<file path="src/rtl/reg_wb_if.sv">
// Writeback bus between the two requesters, the clear control and the register file write port.
// The slave modport is the arbiter's view; master is the requester/register-file side.
interface reg_wb_if #(
  parameter int DW = 32,
  parameter int AW = 5
);
  logic          a_valid;
  logic          a_ready;
  logic [AW-1:0] a_addr;
  logic [DW-1:0] a_data;
  logic          b_valid;
  logic          b_ready;
  logic [AW-1:0] b_addr;
  logic [DW-1:0] b_data;
  logic          clr_start;
  logic          clr_busy;
  logic          clr_done;
  logic          wr_en;
  logic [AW-1:0] wr_addr;
  logic [DW-1:0] wr_data;
  logic [1:0]    wr_src;

  modport slave (
    input  a_valid, a_addr, a_data, b_valid, b_addr, b_data, clr_start,
    output a_ready, b_ready, clr_busy, clr_done, wr_en, wr_addr, wr_data, wr_src
  );

  modport master (
    output a_valid, a_addr, a_data, b_valid, b_addr, b_data, clr_start,
    input  a_ready, b_ready, clr_busy, clr_done, wr_en, wr_addr, wr_data, wr_src
  );
endinterface

</file>
<file path="src/rtl/reg_wb_arbiter.sv">
// Round-robin arbiter sharing the register file write port between A (EX) and B (load),
// plus a soft-clear sequence that zeroes r1..NREG-1 through the same port.
module reg_wb_arbiter #(
  parameter int DW   = 32,
  parameter int AW   = 5,
  parameter int NREG = 32
) (
  input  logic     clk,
  input  logic     rst,
  reg_wb_if.slave  bus
);
  localparam int CW = $clog2(NREG);
  localparam logic [1:0] SRC_NONE = 2'b00;
  localparam logic [1:0] SRC_A    = 2'b01;
  localparam logic [1:0] SRC_B    = 2'b10;
  localparam logic [1:0] SRC_CLR  = 2'b11;

  typedef enum logic { S_ARB, S_CLEAR } state_e;
  typedef enum logic { RR_A, RR_B } rr_e;

  state_e        state_q, state_d;
  rr_e           rr_q, rr_d;
  logic [CW-1:0] cnt_q, cnt_d;
  logic          wr_en_q, wr_en_d;
  logic [AW-1:0] wr_addr_q, wr_addr_d;
  logic [DW-1:0] wr_data_q, wr_data_d;
  logic [1:0]    wr_src_q, wr_src_d;
  logic          busy_q, busy_d;
  logic          done_q, done_d;
  logic          grant_a, grant_b;

  // NOTE: every always_comb output gets a default first, so no path leaves a value
  // unassigned and no latch is inferred.
  always_comb begin
    state_d   = state_q;
    rr_d      = rr_q;
    cnt_d     = cnt_q;
    wr_en_d   = 1'b0;
    wr_addr_d = wr_addr_q;
    wr_data_d = wr_data_q;
    wr_src_d  = SRC_NONE;
    busy_d    = 1'b0;
    done_d    = 1'b0;
    grant_a   = 1'b0;
    grant_b   = 1'b0;

    case (state_q)
      S_ARB: begin
        if (bus.clr_start) begin
          // Clear wins over any request presented in the same cycle.
          state_d   = S_CLEAR;
          cnt_d     = CW'(1);
          wr_en_d   = 1'b1;
          wr_addr_d = AW'(cnt_d);
          wr_data_d = '0;
          wr_src_d  = SRC_CLR;
          busy_d    = 1'b1;
          done_d    = (cnt_d == CW'(NREG - 1));
        end else if (bus.a_valid && (!bus.b_valid || rr_q == RR_A)) begin
          grant_a   = 1'b1;
          rr_d      = RR_B;
          wr_en_d   = (bus.a_addr != '0);
          wr_addr_d = bus.a_addr;
          wr_data_d = bus.a_data;
          wr_src_d  = SRC_A;
        end else if (bus.b_valid) begin
          grant_b   = 1'b1;
          rr_d      = RR_A;
          wr_en_d   = (bus.b_addr != '0);
          wr_addr_d = bus.b_addr;
          wr_data_d = bus.b_data;
          wr_src_d  = SRC_B;
        end
      end
      S_CLEAR: begin
        // The register outputs already show cnt_q; load the next address or finish.
        if (cnt_q == CW'(NREG - 1)) begin
          state_d = S_ARB;
        end else begin
          cnt_d     = cnt_q + 1'b1;
          wr_en_d   = 1'b1;
          wr_addr_d = AW'(cnt_d);
          wr_data_d = '0;
          wr_src_d  = SRC_CLR;
          busy_d    = 1'b1;
          done_d    = (cnt_d == CW'(NREG - 1));
        end
      end
      default: state_d = S_ARB;
    endcase
  end

  // NOTE: sequential state uses non-blocking assignments so all flops update together
  // from values sampled at the same edge.
  always_ff @(posedge clk or posedge rst) begin
    if (rst) begin
      state_q   <= S_ARB;
      rr_q      <= RR_A;
      cnt_q     <= '0;
      wr_en_q   <= 1'b0;
      wr_addr_q <= '0;
      wr_data_q <= '0;
      wr_src_q  <= SRC_NONE;
      busy_q    <= 1'b0;
      done_q    <= 1'b0;
    end else begin
      state_q   <= state_d;
      rr_q      <= rr_d;
      cnt_q     <= cnt_d;
      wr_en_q   <= wr_en_d;
      wr_addr_q <= wr_addr_d;
      wr_data_q <= wr_data_d;
      wr_src_q  <= wr_src_d;
      busy_q    <= busy_d;
      done_q    <= done_d;
    end
  end

  // Readies are forced low while reset is held, independent of the clock.
  assign bus.a_ready  = grant_a & ~rst;
  assign bus.b_ready  = grant_b & ~rst;
  assign bus.wr_en    = wr_en_q;
  assign bus.wr_addr  = wr_addr_q;
  assign bus.wr_data  = wr_data_q;
  assign bus.wr_src   = wr_src_q;
  assign bus.clr_busy = busy_q;
  assign bus.clr_done = done_q;
endmodule

</file>
<file path="src/flat_wrapper.sv">
// flat-port wrapper written by rule: the top's interface ports become plain ports
module reg_wb_arbiter_flat 
#(
  parameter int DW   = 32,
  parameter int AW   = 5,
  parameter int NREG = 32
)
  (clk, rst, bus_a_valid, bus_a_addr, bus_a_data, bus_b_valid, bus_b_addr, bus_b_data, bus_clr_start, bus_a_ready, bus_b_ready, bus_clr_busy, bus_clr_done, bus_wr_en, bus_wr_addr, bus_wr_data, bus_wr_src);
  reg_wb_if #(.DW(DW), .AW(AW)) bus_i ();
  input  logic clk;
  input  logic rst;
  input wire logic [$bits(bus_i.a_valid)-1:0] bus_a_valid;
  input wire logic [$bits(bus_i.a_addr)-1:0] bus_a_addr;
  input wire logic [$bits(bus_i.a_data)-1:0] bus_a_data;
  input wire logic [$bits(bus_i.b_valid)-1:0] bus_b_valid;
  input wire logic [$bits(bus_i.b_addr)-1:0] bus_b_addr;
  input wire logic [$bits(bus_i.b_data)-1:0] bus_b_data;
  input wire logic [$bits(bus_i.clr_start)-1:0] bus_clr_start;
  output wire logic [$bits(bus_i.a_ready)-1:0] bus_a_ready;
  output wire logic [$bits(bus_i.b_ready)-1:0] bus_b_ready;
  output wire logic [$bits(bus_i.clr_busy)-1:0] bus_clr_busy;
  output wire logic [$bits(bus_i.clr_done)-1:0] bus_clr_done;
  output wire logic [$bits(bus_i.wr_en)-1:0] bus_wr_en;
  output wire logic [$bits(bus_i.wr_addr)-1:0] bus_wr_addr;
  output wire logic [$bits(bus_i.wr_data)-1:0] bus_wr_data;
  output wire logic [$bits(bus_i.wr_src)-1:0] bus_wr_src;
  assign bus_i.a_valid = bus_a_valid;
  assign bus_i.a_addr = bus_a_addr;
  assign bus_i.a_data = bus_a_data;
  assign bus_i.b_valid = bus_b_valid;
  assign bus_i.b_addr = bus_b_addr;
  assign bus_i.b_data = bus_b_data;
  assign bus_i.clr_start = bus_clr_start;
  assign bus_a_ready = bus_i.a_ready;
  assign bus_b_ready = bus_i.b_ready;
  assign bus_clr_busy = bus_i.clr_busy;
  assign bus_clr_done = bus_i.clr_done;
  assign bus_wr_en = bus_i.wr_en;
  assign bus_wr_addr = bus_i.wr_addr;
  assign bus_wr_data = bus_i.wr_data;
  assign bus_wr_src = bus_i.wr_src;
  reg_wb_arbiter #(.DW(DW), .AW(AW), .NREG(NREG)) u_core (.clk(clk), .rst(rst), .bus(bus_i));
endmodule
</file>
<file path="config.mk">
export PLATFORM = asap7
export DESIGN_NAME = reg_wb_arbiter_flat
export DESIGN_NICKNAME = d
export VERILOG_FILES = /design/src/rtl/reg_wb_if.sv /design/src/rtl/reg_wb_arbiter.sv /design/src/flat_wrapper.sv
export SDC_FILE = /design/constraint.sdc
export NUM_CORES = 1
export LEC_CHECK = 0
export BUFFER_PORTS_ARGS = -buffer_cell BUFx2_ASAP7_75t_R
export CELL_PAD_IN_SITES_DETAIL_PLACEMENT = 1
export CELL_PAD_IN_SITES_GLOBAL_PLACEMENT = 2
export CORE_ASPECT_RATIO = 0.5
export CORE_UTILIZATION = 28
export CORNER = TC
export CTS_BUF_LIST = BUFx16f_ASAP7_75t_R
export CTS_CLUSTER_DIAMETER = 40
export DETAILED_ROUTE_END_ITERATION = 16
export GPL_TIMING_DRIVEN = 0
export PLACE_DENSITY = 0.76
export SYNTH_ARGS = -nofsm -noshare
export SYNTH_HDL_FRONTEND = slang
export SYNTH_SLANG_ARGS = --single-unit
</file>
<file path="constraint.sdc">
# times in ps, capacitances in fF
create_clock -name clk -period 325 [get_ports clk]
set_clock_uncertainty 15 [all_clocks]
set_input_delay 65 -clock clk [delete_from_list [all_inputs] [get_ports clk]]
set_output_delay 65 -clock clk [all_outputs]
set_load 0.5 [all_outputs]
</file>
After elaboration in Yosys (flattened, before gate mapping):

Index checks and enable logic that the tools add are counted.

* bits in registers: 48

* add/sub/neg operators: 1
* eq/ne operators: 5
* muxes and demuxes: 35
* bitwise logic cells: 6
* reduce and logical (&&, ||, !) cells: 9

Operators with widths (count)
* 32-bit two-way mux: 4
* 32-bit one-hot mux with 2 select lines: 1
* 5-bit two-way mux: 5
* 5-bit one-hot mux with 2 select lines: 2
* 1-bit two-way mux: 15
* 5-bit == test (second input constant): 2
* 5-bit nonzero test: 2
* 2-bit two-way mux: 4
* 1-bit one-hot mux with 2 select lines: 3
* 5-bit by 1-bit adder with 5-bit output (second input constant): 1
* 2-bit inequality test (second input constant): 2
* 4-bit by 3-bit inequality test with 1-bit output (second input constant): 1
* 1-bit inverter: 4
* 2-bit one-hot mux with 2 select lines: 1
* 2-bit AND reduction: 2
* 3-bit AND reduction: 1
* 1-bit AND: 2
* 2-bit nonzero test: 1
* 1-bit logical AND: 1
* 1-bit logical NOT: 1
* 1-bit logical OR: 1

Longest topological paths before layout:

Gate-level depths: netlist of the first run.

* depth in word-level cells: 7
* gate-level depth with buffers: 7

Least setup slack after synthesis of the first run:

Ideal clock, no wire load.

* kind: in2out
* start point: input port rst
* end point: output port bus_b_ready
* arrival time: 254.8 ps
* data required time: 245.0 ps
* slack: -9.8 ps
* cell stages on the path: 2
* buffers on the path: 0
* cells stage by stage: INVx1 > AND2x2

* word-level cells in the longest chain between the ends: 2

RTL lines
* from (decl): RTL line flat_wrapper.sv:11 `input logic rst;`
* 1-bit inverter: RTL line reg_wb_arbiter.sv:121 `assign bus.b_ready = grant_b & ~rst;`
* 1-bit AND: RTL line reg_wb_arbiter.sv:121
* to (decl): RTL line flat_wrapper.sv:20 `output wire logic [$bits(bus_i.b_ready)-1:0] bus_b_ready;`

No other way between the ends.

Final worst setup path of the first run:

* start point: register u_core.state_q
* end point: register u_core.wr_data_q[29], in the netlist u_core.bus.wr_data[29]

* word-level cells in the longest chain between the ends: 3
* elaborated cells between the ends (all ways): 5
* classes of those cells: 2 x eq/ne; 1 x mux; 1 x bitwise; 1 x reduce/logical

RTL lines
* from (decl): RTL line reg_wb_arbiter.sv:21 `state_e state_q, state_d;`
* from (signal assigned): RTL line reg_wb_arbiter.sv:107 `state_q <= state_d;`
* 1-bit inverter (no line)
* 4-bit by 3-bit inequality test with 1-bit output (no line)
* 2-bit AND reduction (no line)
* to (signal assigned): RTL line reg_wb_arbiter.sv:112 `wr_data_q <= wr_data_d;`
* to (decl): RTL line reg_wb_arbiter.sv:26 `logic [DW-1:0] wr_data_q, wr_data_d;`

Parallel ways exist; a longest one is shown, timed or not.
A chain may end at the register's enable or synchronous reset.

==> flow_summary.toml, run 1 <==
[global_route]
grt_max_degree = 50
grt_pass1_wl_mm = 1.66
grt_pass1_vias = 3285
grt.total_usage_pct = 6.80
overflow = 0

[job]
drv_cap = 0

[pwr]
power_uw = 692
power_density_nw_per_um2 = 12800
peakVddDrop_mv = 4.80
power.leakage_nw = 42.4

[worst_setup_path]
required_ps = 333
r2r_cells = 7
start_kind = "flip-flop"
cp.arrival_ps = 320
worstSetupPathType = "flip-flop to flip-flop"
cp_max_fo = 10
cp-end-kind = "flip-flop"

[sta]
finalSetupViolations = 0
relSlewSlack_pct = 50.6
period_needed_ps = 312
hold_slack_ps = 36.4
max_freq_ghz = 3.21
worst_pin_slew_ps = 158
hold_viol = 0
finalSetupTns_ps = 0
fin_crit_sh_pct = 95.9
rsz0062_at_grt = "false"
drv_slew = 0

[drt]
dr.pass1.iters = 3
drt_iter0_markers = 111
ant_nets = 0
vias_per_cell = 6.18
m3_wirelength_um = 504
wl_m2_um = 405
avgRoutedWirePerCell_um = 2.02
vias = 3242
drc = 0
m4WireLength_um = 65
routed_wl_mm = 1.06

[logic_synthesis]
synth_comb_area_leader = "compound AO/OA/AOI/OAI gates"
yosys_warnings = 1
synth_seq_cells = 48
yosys.area_share.adder_pct = 0
ys_top_cells_by_area = "DFFASRHQNx1, AND2x2, AO21x1"
synth_xor_area_share_pct = 0.414
synth_compound_area_share_pct = 26.4
synth_top_area_share_pct = 47.0
postSynthCellCount = 281
avgSynthCellArea_um2 = 0.138
yosysSeqAreaShare_pct = 47.0
synth.distinct_cells = 24
ys.flop_type = "DFFASRHQNx1"
syn_area_um2 = 38.7
synth-simple-area-share_pct = 16.5
async_flop_share_pct = 100
synth_top_area_cell = "DFFASRHQNx1"

[final_layout]
antenna_cells = 0
area_growth_pct = 39.6
multi_input_area_um2 = 16.9
drive_gt1_share_pct = 49.2
fillers = 889
layout.area.seq_um2 = 18.2
nNetsFinal = 543

[clocking]
cts_tree = "built"
postCtsHoldBufs = 0
cts_buffer_depth = 2
cts_sinks = 48
htreeDepth = 2
path_clk_slew_ps = 12
numCtsBuffers = 5
clk_latency_ps = 41
cts_root_buffer = "BUFx16f"

[floorplan]
die_h_um = 10.3
die_w_um = 18.6
rows = 30
start_util_pct = 28.8
die_area_um2 = 192
ios = 123
core_um2 = 134

[min_path]
hold_path_class = "input port to flip-flop"
whs_path_depth = 3

[placed_design]
gp_congestion = 0.525
port_buffers = 122
dp.final_hpwl_um = 839

[outcome]
status = "completed"
sequential cells by signal, summed over array words and instances, names as in the netlist:
| register | count |
|---|---|
| u_core.bus.wr_data | 32 |
| u_core.bus.wr_addr | 5 |
| u_core.cnt_q | 5 |
| u_core.bus.clr_done | 1 |
| u_core.rr_q | 1 |
| u_core.state_q | 1 |
| u_core.bus.wr_src | 2 |
| u_core.bus.wr_en | 1 |
final timing paths:
kind | startpoint | endpoint | slack (ps)
setup / recovery | u_core.state_q | u_core.bus.wr_data[29] | 13
hold / removal | bus_clr_start | u_core.cnt_q[4] | 36
setup reg to reg | u_core.state_q | u_core.bus.wr_data[29] | 13
hold reg to reg | u_core.bus.wr_addr[1] | u_core.bus.wr_addr[1] | 42
max in group asynchronous | rst | u_core.bus.wr_data[21] | 214
min in group asynchronous | rst | u_core.bus.clr_done | 38
area by class of cell:
class / instances / area share [%]
clock inverters: 3 / 0.405
clock buffers: 5 / 2.97
plain buffers: 17 / 2.86
multi-input cells: 164 / 31.2
well taps: 60 / 3.24
repair buffers: 129 / 17.6
tie cells: 48 / 3.89
flip-flops and latches: 48 / 33.7
inverters: 51 / 4.18
critical path, cell delays in order (launching register included):
cell and delay [ps]:
DFFASRHQNx1 61, BUFx3 26, OR4x1 44, OR3x1 44
OAI21x1 15, BUFx3 32, BUFx6f 26, AO22x2 26
timing repair:
action,in CTS,in global routing
resized for setup,5,2
pin swaps,1,1
endpoints found under the setup margin,2,2
setup buffers,2,5
cells in the mapped netlist, drive strengths merged, types with 2 or more instances:
cell type   n
OA21        7
AO21       39
OA211       3
AOI21       2
NOR2        3
OR4         3
OR5         2
NAND2       7
AND3        9
OR2         2
AND2       40
BUF        17
AO22       32
DFFASRHQN  48
INV        51
AOI22       3
OAI21       5
OR3         6
stage by stage:
step / util (%) / cells / cell area (um2) / setup WS (ps)
6_report: 40.2 / 525 / 54.0 / 13.3
3_5_place_dp: 38.3 / 510 / 51.4 / -17.6
5_1_grt: 40.2 / 525 / 54.0 / 4.69
3_3_place_gp: 38.3 / 510 / 51.4 / -18.2
4_1_cts: 39.9 / 520 / 53.5 / 1.63
2_1_floorplan: - / 328 / 40.8 / 48.1
metal layers:
layer | track usage, % | vias to the layer above | part of all wire, %
M1 | - | 1247 | -
M2 | 14.1 | 1702 | 38
M3 | 13.8 | 187 | 48
M4 | 1.91 | 106 | 6.1
M5 | 3.36 | 0 | 7.9
M6 | 0 | 0 | 0
M7 | 0 | - | 0
kinds of logic after synthesis:
| family | count (synthesis) |
|---|---|
| other | 1 |
| buffers and inverters | 68 |
| and+or+nand+nor | 72 |
| DFF | 48 |
| xor gates and xnor gates | 1 |
| AOI/OAI and AO/OA | 91 |
cells in the final DEF, fill, tap and decap left out:
master and n:
DFFASRHQNx1 48, OR2x2 2, INVx3 1, BUFx2 130, AO22x2 20, INVx2 2
AO22x1 12, AND2x2 39, NAND2x1 7, OR5x1 2, OA211x2 3, OR3x1 6
BUFx3 13, AOI22x1 3, AO21x2 1, XOR2x2 1, INVx1 50, BUFx6f 3
AND3x1 9, AOI21x1 2, OR4x1 3, AND2x4 1, OAI21x1 5, TIEHIx1 48
OA21x2 7, NOR2x1 3, BUFx16f 5, AO21x1 38, INVx5 1
power by group:
group / total [mW] / leakage (nW) / internal (mW) / switching (mW)
clock: 0.180 / 2.79 / 0.110 / 0.0703
combinational: 0.308 / 32.1 / 0.164 / 0.144
sequential: 0.205 / 7.47 / 0.182 / 0.0226
No activity file was read; power rests on OpenSTA's default activity.
==> inputs of run 2 (changes only) <==
--- a/config.mk
+++ b/config.mk
@@ -16,6 +16,7 @@
 export DETAILED_ROUTE_END_ITERATION = 16
 export GPL_TIMING_DRIVEN = 0
 export PLACE_DENSITY = 0.76
+export SETUP_SLACK_MARGIN = 40.0
 export SYNTH_ARGS = -nofsm -noshare
 export SYNTH_HDL_FRONTEND = slang
 export SYNTH_SLANG_ARGS = --single-unit
==> flow_summary.toml, run 2 (synthesis results as in run 1) <==
[outcome]
status = "completed"

[sta]
fin_ws_ps = 26.4
hold_viol = 0
finalSetupTns_ps = 0
relSlewSlack_pct = 51.7
finalSetupViolations = 0
rsz0062_at_grt = "true"
hold_slack_ps = 36.3
period_needed_ps = 299
max_freq_ghz = 3.35
drv_slew = 0
fin_crit_sh_pct = 91.9
worst_pin_slew_ps = 154

[pwr]
peakVddDrop_mv = 4.94
power.leakage_nw = 47.4
power_density_nw_per_um2 = 13000

[drt]
dr.pass1.iters = 2
drt_iter0_markers = 83
avgRoutedWirePerCell_um = 2.02
m4WireLength_um = 64
ant_nets = 0
vias_per_cell = 6.19
highest_layer = "M5"
wl_m2_um = 417
m3_wirelength_um = 519
drc = 0
vias = 3317
routed_wl_mm = 1.09

[clocking]
cts_sinks = 48
cts_buffer_depth = 2
numCtsBuffers = 5
htreeDepth = 2
clk_latency_ps = 41
cts_root_buffer = "BUFx16f"
postCtsHoldBufs = 0
path_clk_slew_ps = 12
cts_tree = "built"

[min_path]
hold_path_class = "input port to flip-flop"

[final_layout]
area_growth_pct = 44.6
final_common_cell = "BUFx2"
largest_reg_flops = 32
stdcell_count = 536
drive_gt1_share_pct = 52.9
layout_common_cells = "BUFx2, INVx1, DFFASRHQNx1, TIEHIx1, AND2x2"
nNetsFinal = 554
fin_area_um2 = 56.0
antenna_cells = 0

[global_route]
grt_pass1_wl_mm = 1.69
overflow = 0
grt.total_usage_pct = 6.94
grt_max_degree = 50
grt_pass1_vias = 3359

[job]
drv_cap = 0

[worst_setup_path]
cp_max_fo = 10
cpPeakStageDelay_ps = 64
critPathTopFamily = "simple AND/OR/NAND/NOR gates"
cp_cell_sequence = "BUFx3 > OR4x1 > OR3x1 > OAI21x1 > BUFx6f > BUFx12f > AO22x2"
cp_slowest_cell = "DFFASRHQNx1"
worstSetupPathType = "flip-flop to flip-flop"
required_ps = 332
path_buf_inv = 3
cp.arrival_ps = 306
cp-end-kind = "flip-flop"
start_kind = "flip-flop"

[placed_design]
place_inst = 510
gp_congestion = 0.525
pre_cts_slack_ps = -17.6
dp.final_hpwl_um = 839
placed_area_um2 = 51.4
port_buffers = 122

[floorplan]
ios = 123
die_area_um2 = 192
die_h_um = 10.3
start_util_pct = 28.8
core_um2 = 134
die_w_um = 18.6
rows = 30
## run 2: changes by cell type in the layout (fill, tap and decap cells not counted)
cell / change
INVx1: -1
INVx2: +1
AO22x2: +10
BUFx3: +8
NAND2x1: -1
BUFx6f: +3
AO22x1: -10
NAND2x2: +1
BUFx2: -3
BUFx12f: +3
## run 2: timing repair
item | CTS | global route
setup buffers | 12 | 4
pin swaps | 6 | 15
setup endpoints to repair | 31 | 40
resized for setup | 18 | 19
cloned | 1 | 1
hold endpoints to repair | 0 | 0
## run 2: power by group
part / switching, mW / internal, mW / leakage (nW)
Clock: 0.0702 / 0.110 / 2.79
Sequential: 0.0227 / 0.182 / 7.47
Combinational: 0.153 / 0.190 / 37.1
## run 2: path summary, 6_finish.rpt
kind,from,to,slack (ps),depth (start not counted)
hold reg to reg,u_core.bus.wr_addr[1],u_core.bus.wr_addr[1],42,1
min in group asynchronous,rst,u_core.bus.clr_done,42,2
setup reg to reg,u_core.state_q,u_core.bus.wr_data[25],26,7
hold / removal,bus_clr_start,u_core.cnt_q[4],36,3
max in group asynchronous,rst,u_core.bus.wr_data[31],213,2
setup / recovery,u_core.state_q,u_core.bus.wr_data[25],26,7
## run 2: area by class of cell
class | count | area, um2
repair buffers | 140 | 10.6
plain buffers | 17 | 2.14
inverters | 51 | 2.27
multi-input cells | 164 | 17.1
clock inverters | 3 | 0.219
tie cells | 48 | 2.10
clock buffers | 5 | 1.60
fillers | 892 | 78.3
flip-flops and latches | 48 | 18.2
well taps | 60 | 1.75
## run 2: worst reg2reg max path, delay by kind of cell, from the launching register on
kind	cells	stage delay, ps
simple gates	2	78
compound gates	2	44
buf+inv	3	78
flops	1	64
## run 2: layer usage
layer | global-route usage, % | up-vias
M1 | - | 1269
M2 | 14.6 | 1753
M3 | 14.1 | 189
M4 | 1.91 | 106
M5 | 3.36 | 0
M6 | 0 | 0
M7 | 0 | -
## run 2: through the flow
stage / utilization [%] / total power [mW]
2_1_floorplan: - / 0.429
3_3_place_gp: 38.3 / 0.505
3_5_place_dp: 38.3 / 0.506
4_1_cts: 41.1 / 0.720
5_1_grt: 41.7 / 0.757
6_report: 41.7 / 0.727
==> inputs of run 3 (changes only) <==
--- a/config.mk
+++ b/config.mk
@@ -5,17 +5,18 @@
 export SDC_FILE = /design/constraint.sdc
 export NUM_CORES = 1
 export LEC_CHECK = 0
+export ABC_AREA = 1
 export BUFFER_PORTS_ARGS = -buffer_cell BUFx2_ASAP7_75t_R
 export CELL_PAD_IN_SITES_DETAIL_PLACEMENT = 1
 export CELL_PAD_IN_SITES_GLOBAL_PLACEMENT = 2
 export CORE_ASPECT_RATIO = 0.5
-export CORE_UTILIZATION = 28
+export CORE_UTILIZATION = 29
 export CORNER = TC
 export CTS_BUF_LIST = BUFx16f_ASAP7_75t_R
 export CTS_CLUSTER_DIAMETER = 40
 export DETAILED_ROUTE_END_ITERATION = 16
 export GPL_TIMING_DRIVEN = 0
-export PLACE_DENSITY = 0.76
+export PLACE_DENSITY = 0.75
 export SETUP_SLACK_MARGIN = 40.0
 export SYNTH_ARGS = -nofsm -noshare
 export SYNTH_HDL_FRONTEND = slang
==> flow_summary.toml, run 3 <==
[worst_setup_path]
start_kind = "flip-flop"
required_ps = 245
cp-end-kind = "output pin"
cp_slowest_cell = "DFFASRHQNx1"
cpPeakStageDelay_ps = 64
cp.arrival_ps = 217
worstSetupPathType = "flip-flop to output pin"
cp_max_fo = 3
cp_cell_sequence = "OAI21x1 > BUFx6f > AND2x4 > AND3x1 > BUFx3"

[placed_design]
dp.final_hpwl_um = 937
port_buffers = 122
pre_cts_slack_ps = -12.7
gp_congestion = 0.556

[drt]
m3_wirelength_um = 571
vias_per_cell = 6.24
dr.pass1.iters = 3
avgRoutedWirePerCell_um = 2.06
drt_iter0_markers = 65
wl_m2_um = 502
m4WireLength_um = 78
vias = 3788
routed_wl_mm = 1.25
ant_nets = 0
drc = 0

[floorplan]
start_util_pct = 30.1
ios = 123
rows = 32
die_h_um = 10.9
die_w_um = 19.9
core_um2 = 154
die_area_um2 = 218

[logic_synthesis]
synth.distinct_cells = 25
yosysMostFrequentCell = "INVx1"
yosys_warnings = 1
syn_area_um2 = 46.4
ys.flop_type = "DFFASRHQNx1"
ys_top_cells_by_area = "DFFASRHQNx1, OAI21x1, AOI22x1"
yosysSeqAreaShare_pct = 39.2
async_flop_share_pct = 100
synth_seq_cells = 48
synth_top_area_share_pct = 39.2
avgSynthCellArea_um2 = 0.137
postSynthCellCount = 339
synth_top_area_cell = "DFFASRHQNx1"
synthTopCellsByCount = "INVx1, DFFASRHQNx1, OAI21x1"

[pwr]
peakVddDrop_mv = 4.58
power_density_nw_per_um2 = 10700
power.leakage_nw = 64.0

[sta]
finalSetupTns_ps = 0
finalSetupViolations = 0
period_needed_ps = 297
worst_pin_slew_ps = 134
relSlewSlack_pct = 58.1
max_freq_ghz = 3.36
fin_crit_sh_pct = 91.5
rsz0062_at_grt = "true"
drv_slew = 0
fin_ws_ps = 27.7
hold_viol = 0
hold_slack_ps = 29.2

[clocking]
numCtsBuffers = 5
clk_latency_ps = 42
postCtsHoldBufs = 0
cts_buffer_depth = 2
path_clk_slew_ps = 13
cts_tree = "built"
cts_sinks = 48
htreeDepth = 2
cts_root_buffer = "BUFx16f"

[global_route]
grt_max_degree = 51
overflow = 0
grt_pass1_wl_mm = 1.89
grt_pass1_vias = 3780
grt.total_usage_pct = 6.88

[final_layout]
fillers = 994
drive_gt1_share_pct = 40.9
largest_reg_flops = 32
area_growth_pct = 42.6
layout_common_cells = "BUFx2, INVx1, OAI21x1, DFFASRHQNx1, TIEHIx1"
antenna_cells = 0
nNetsFinal = 621
layout.area.seq_um2 = 18.2
final_common_cell = "BUFx2"
multi_input_area_um2 = 23.5

[job]
drv_cap = 0

[outcome]
status = "completed"

[min_path]
hold_path_class = "input port to flip-flop"
## run 3: path summary, 6_finish.rpt
check,from,to,slack (ps),cells past startpoint
setup / recovery,u_core.rr_q,bus_b_ready,28,5
hold / removal,bus_a_data[21],u_core.bus.wr_data[21],29,3
setup reg to reg,u_core.state_q,u_core.bus.wr_addr[0],37,11
hold reg to reg,u_core.cnt_q[3],u_core.cnt_q[3],49,1
max in group asynchronous,rst,u_core.bus.wr_data[20],222,2
min in group asynchronous,rst,u_core.cnt_q[4],30,2
## run 3: per-layer routing
layer | global-route usage (%) | vias up | part of all wire [%]
M7 | 0 | - | 0
M6 | 0 | 0 | 0
M5 | 3.21 | 0 | 7.8
M4 | 1.94 | 99 | 6.2
M3 | 13.4 | 201 | 46
M2 | 15.2 | 2032 | 40
M1 | - | 1456 | -
## run 3: per-stage QoR
step	total power [mW]	instance area (um2)	cells	utilization, %
detailed placement	0.480	59.3	572	38.5
finish	0.705	66.1	607	43.0
CTS	0.675	62.6	590	40.6
floorplan	0.412	48.5	386	-
global route	0.734	66.1	607	43.0
global placement	0.479	59.3	572	38.5
## run 3: area by class of cell
type                            count  share of cell area (%)
Clock buffer                        5                    2.43
Tie cell                           48                    3.17
Sequential cell                    48                    27.5
Inverter                           63                    4.39
Clock inverter                      3                   0.265
Multi-Input combinational cell    204                    35.6
Buffer                             23                    5.00
Tap cell                           64                    2.82
Timing Repair Buffer              149                    18.8
## run 3: critical path: cells and delay by family, from the launching register on
| family | cells | cell delay (ps) |
|---|---|---|
| buf+inv | 2 | 42 |
| flops | 1 | 64 |
| compound gates | 1 | 30 |
| simple gates | 2 | 40 |
## run 3: cells by family after synthesis
family,after synthesis,synth area share (%)
flip-flops,48,39.2
AO/OA/AOI/OAI,97,26.1
buffers and inverters,86,11.8
AND/OR/NAND/NOR,106,22.4
other,1,0.0943
XOR/XNOR,1,0.346
## run 3: report_power, final
part	total [mW]	switching (mW)	internal [mW]
sequential	0.189	0.0201	0.169
clock	0.180	0.0712	0.109
combinational	0.336	0.190	0.146
## run 3: repair_timing
item | in CTS | in global routing
pin swaps | 3 | 5
setup buffers | 10 | 9
resized for setup | 17 | 42
gates cloned | 0 | 8
endpoints found under the setup margin | 33 | 39
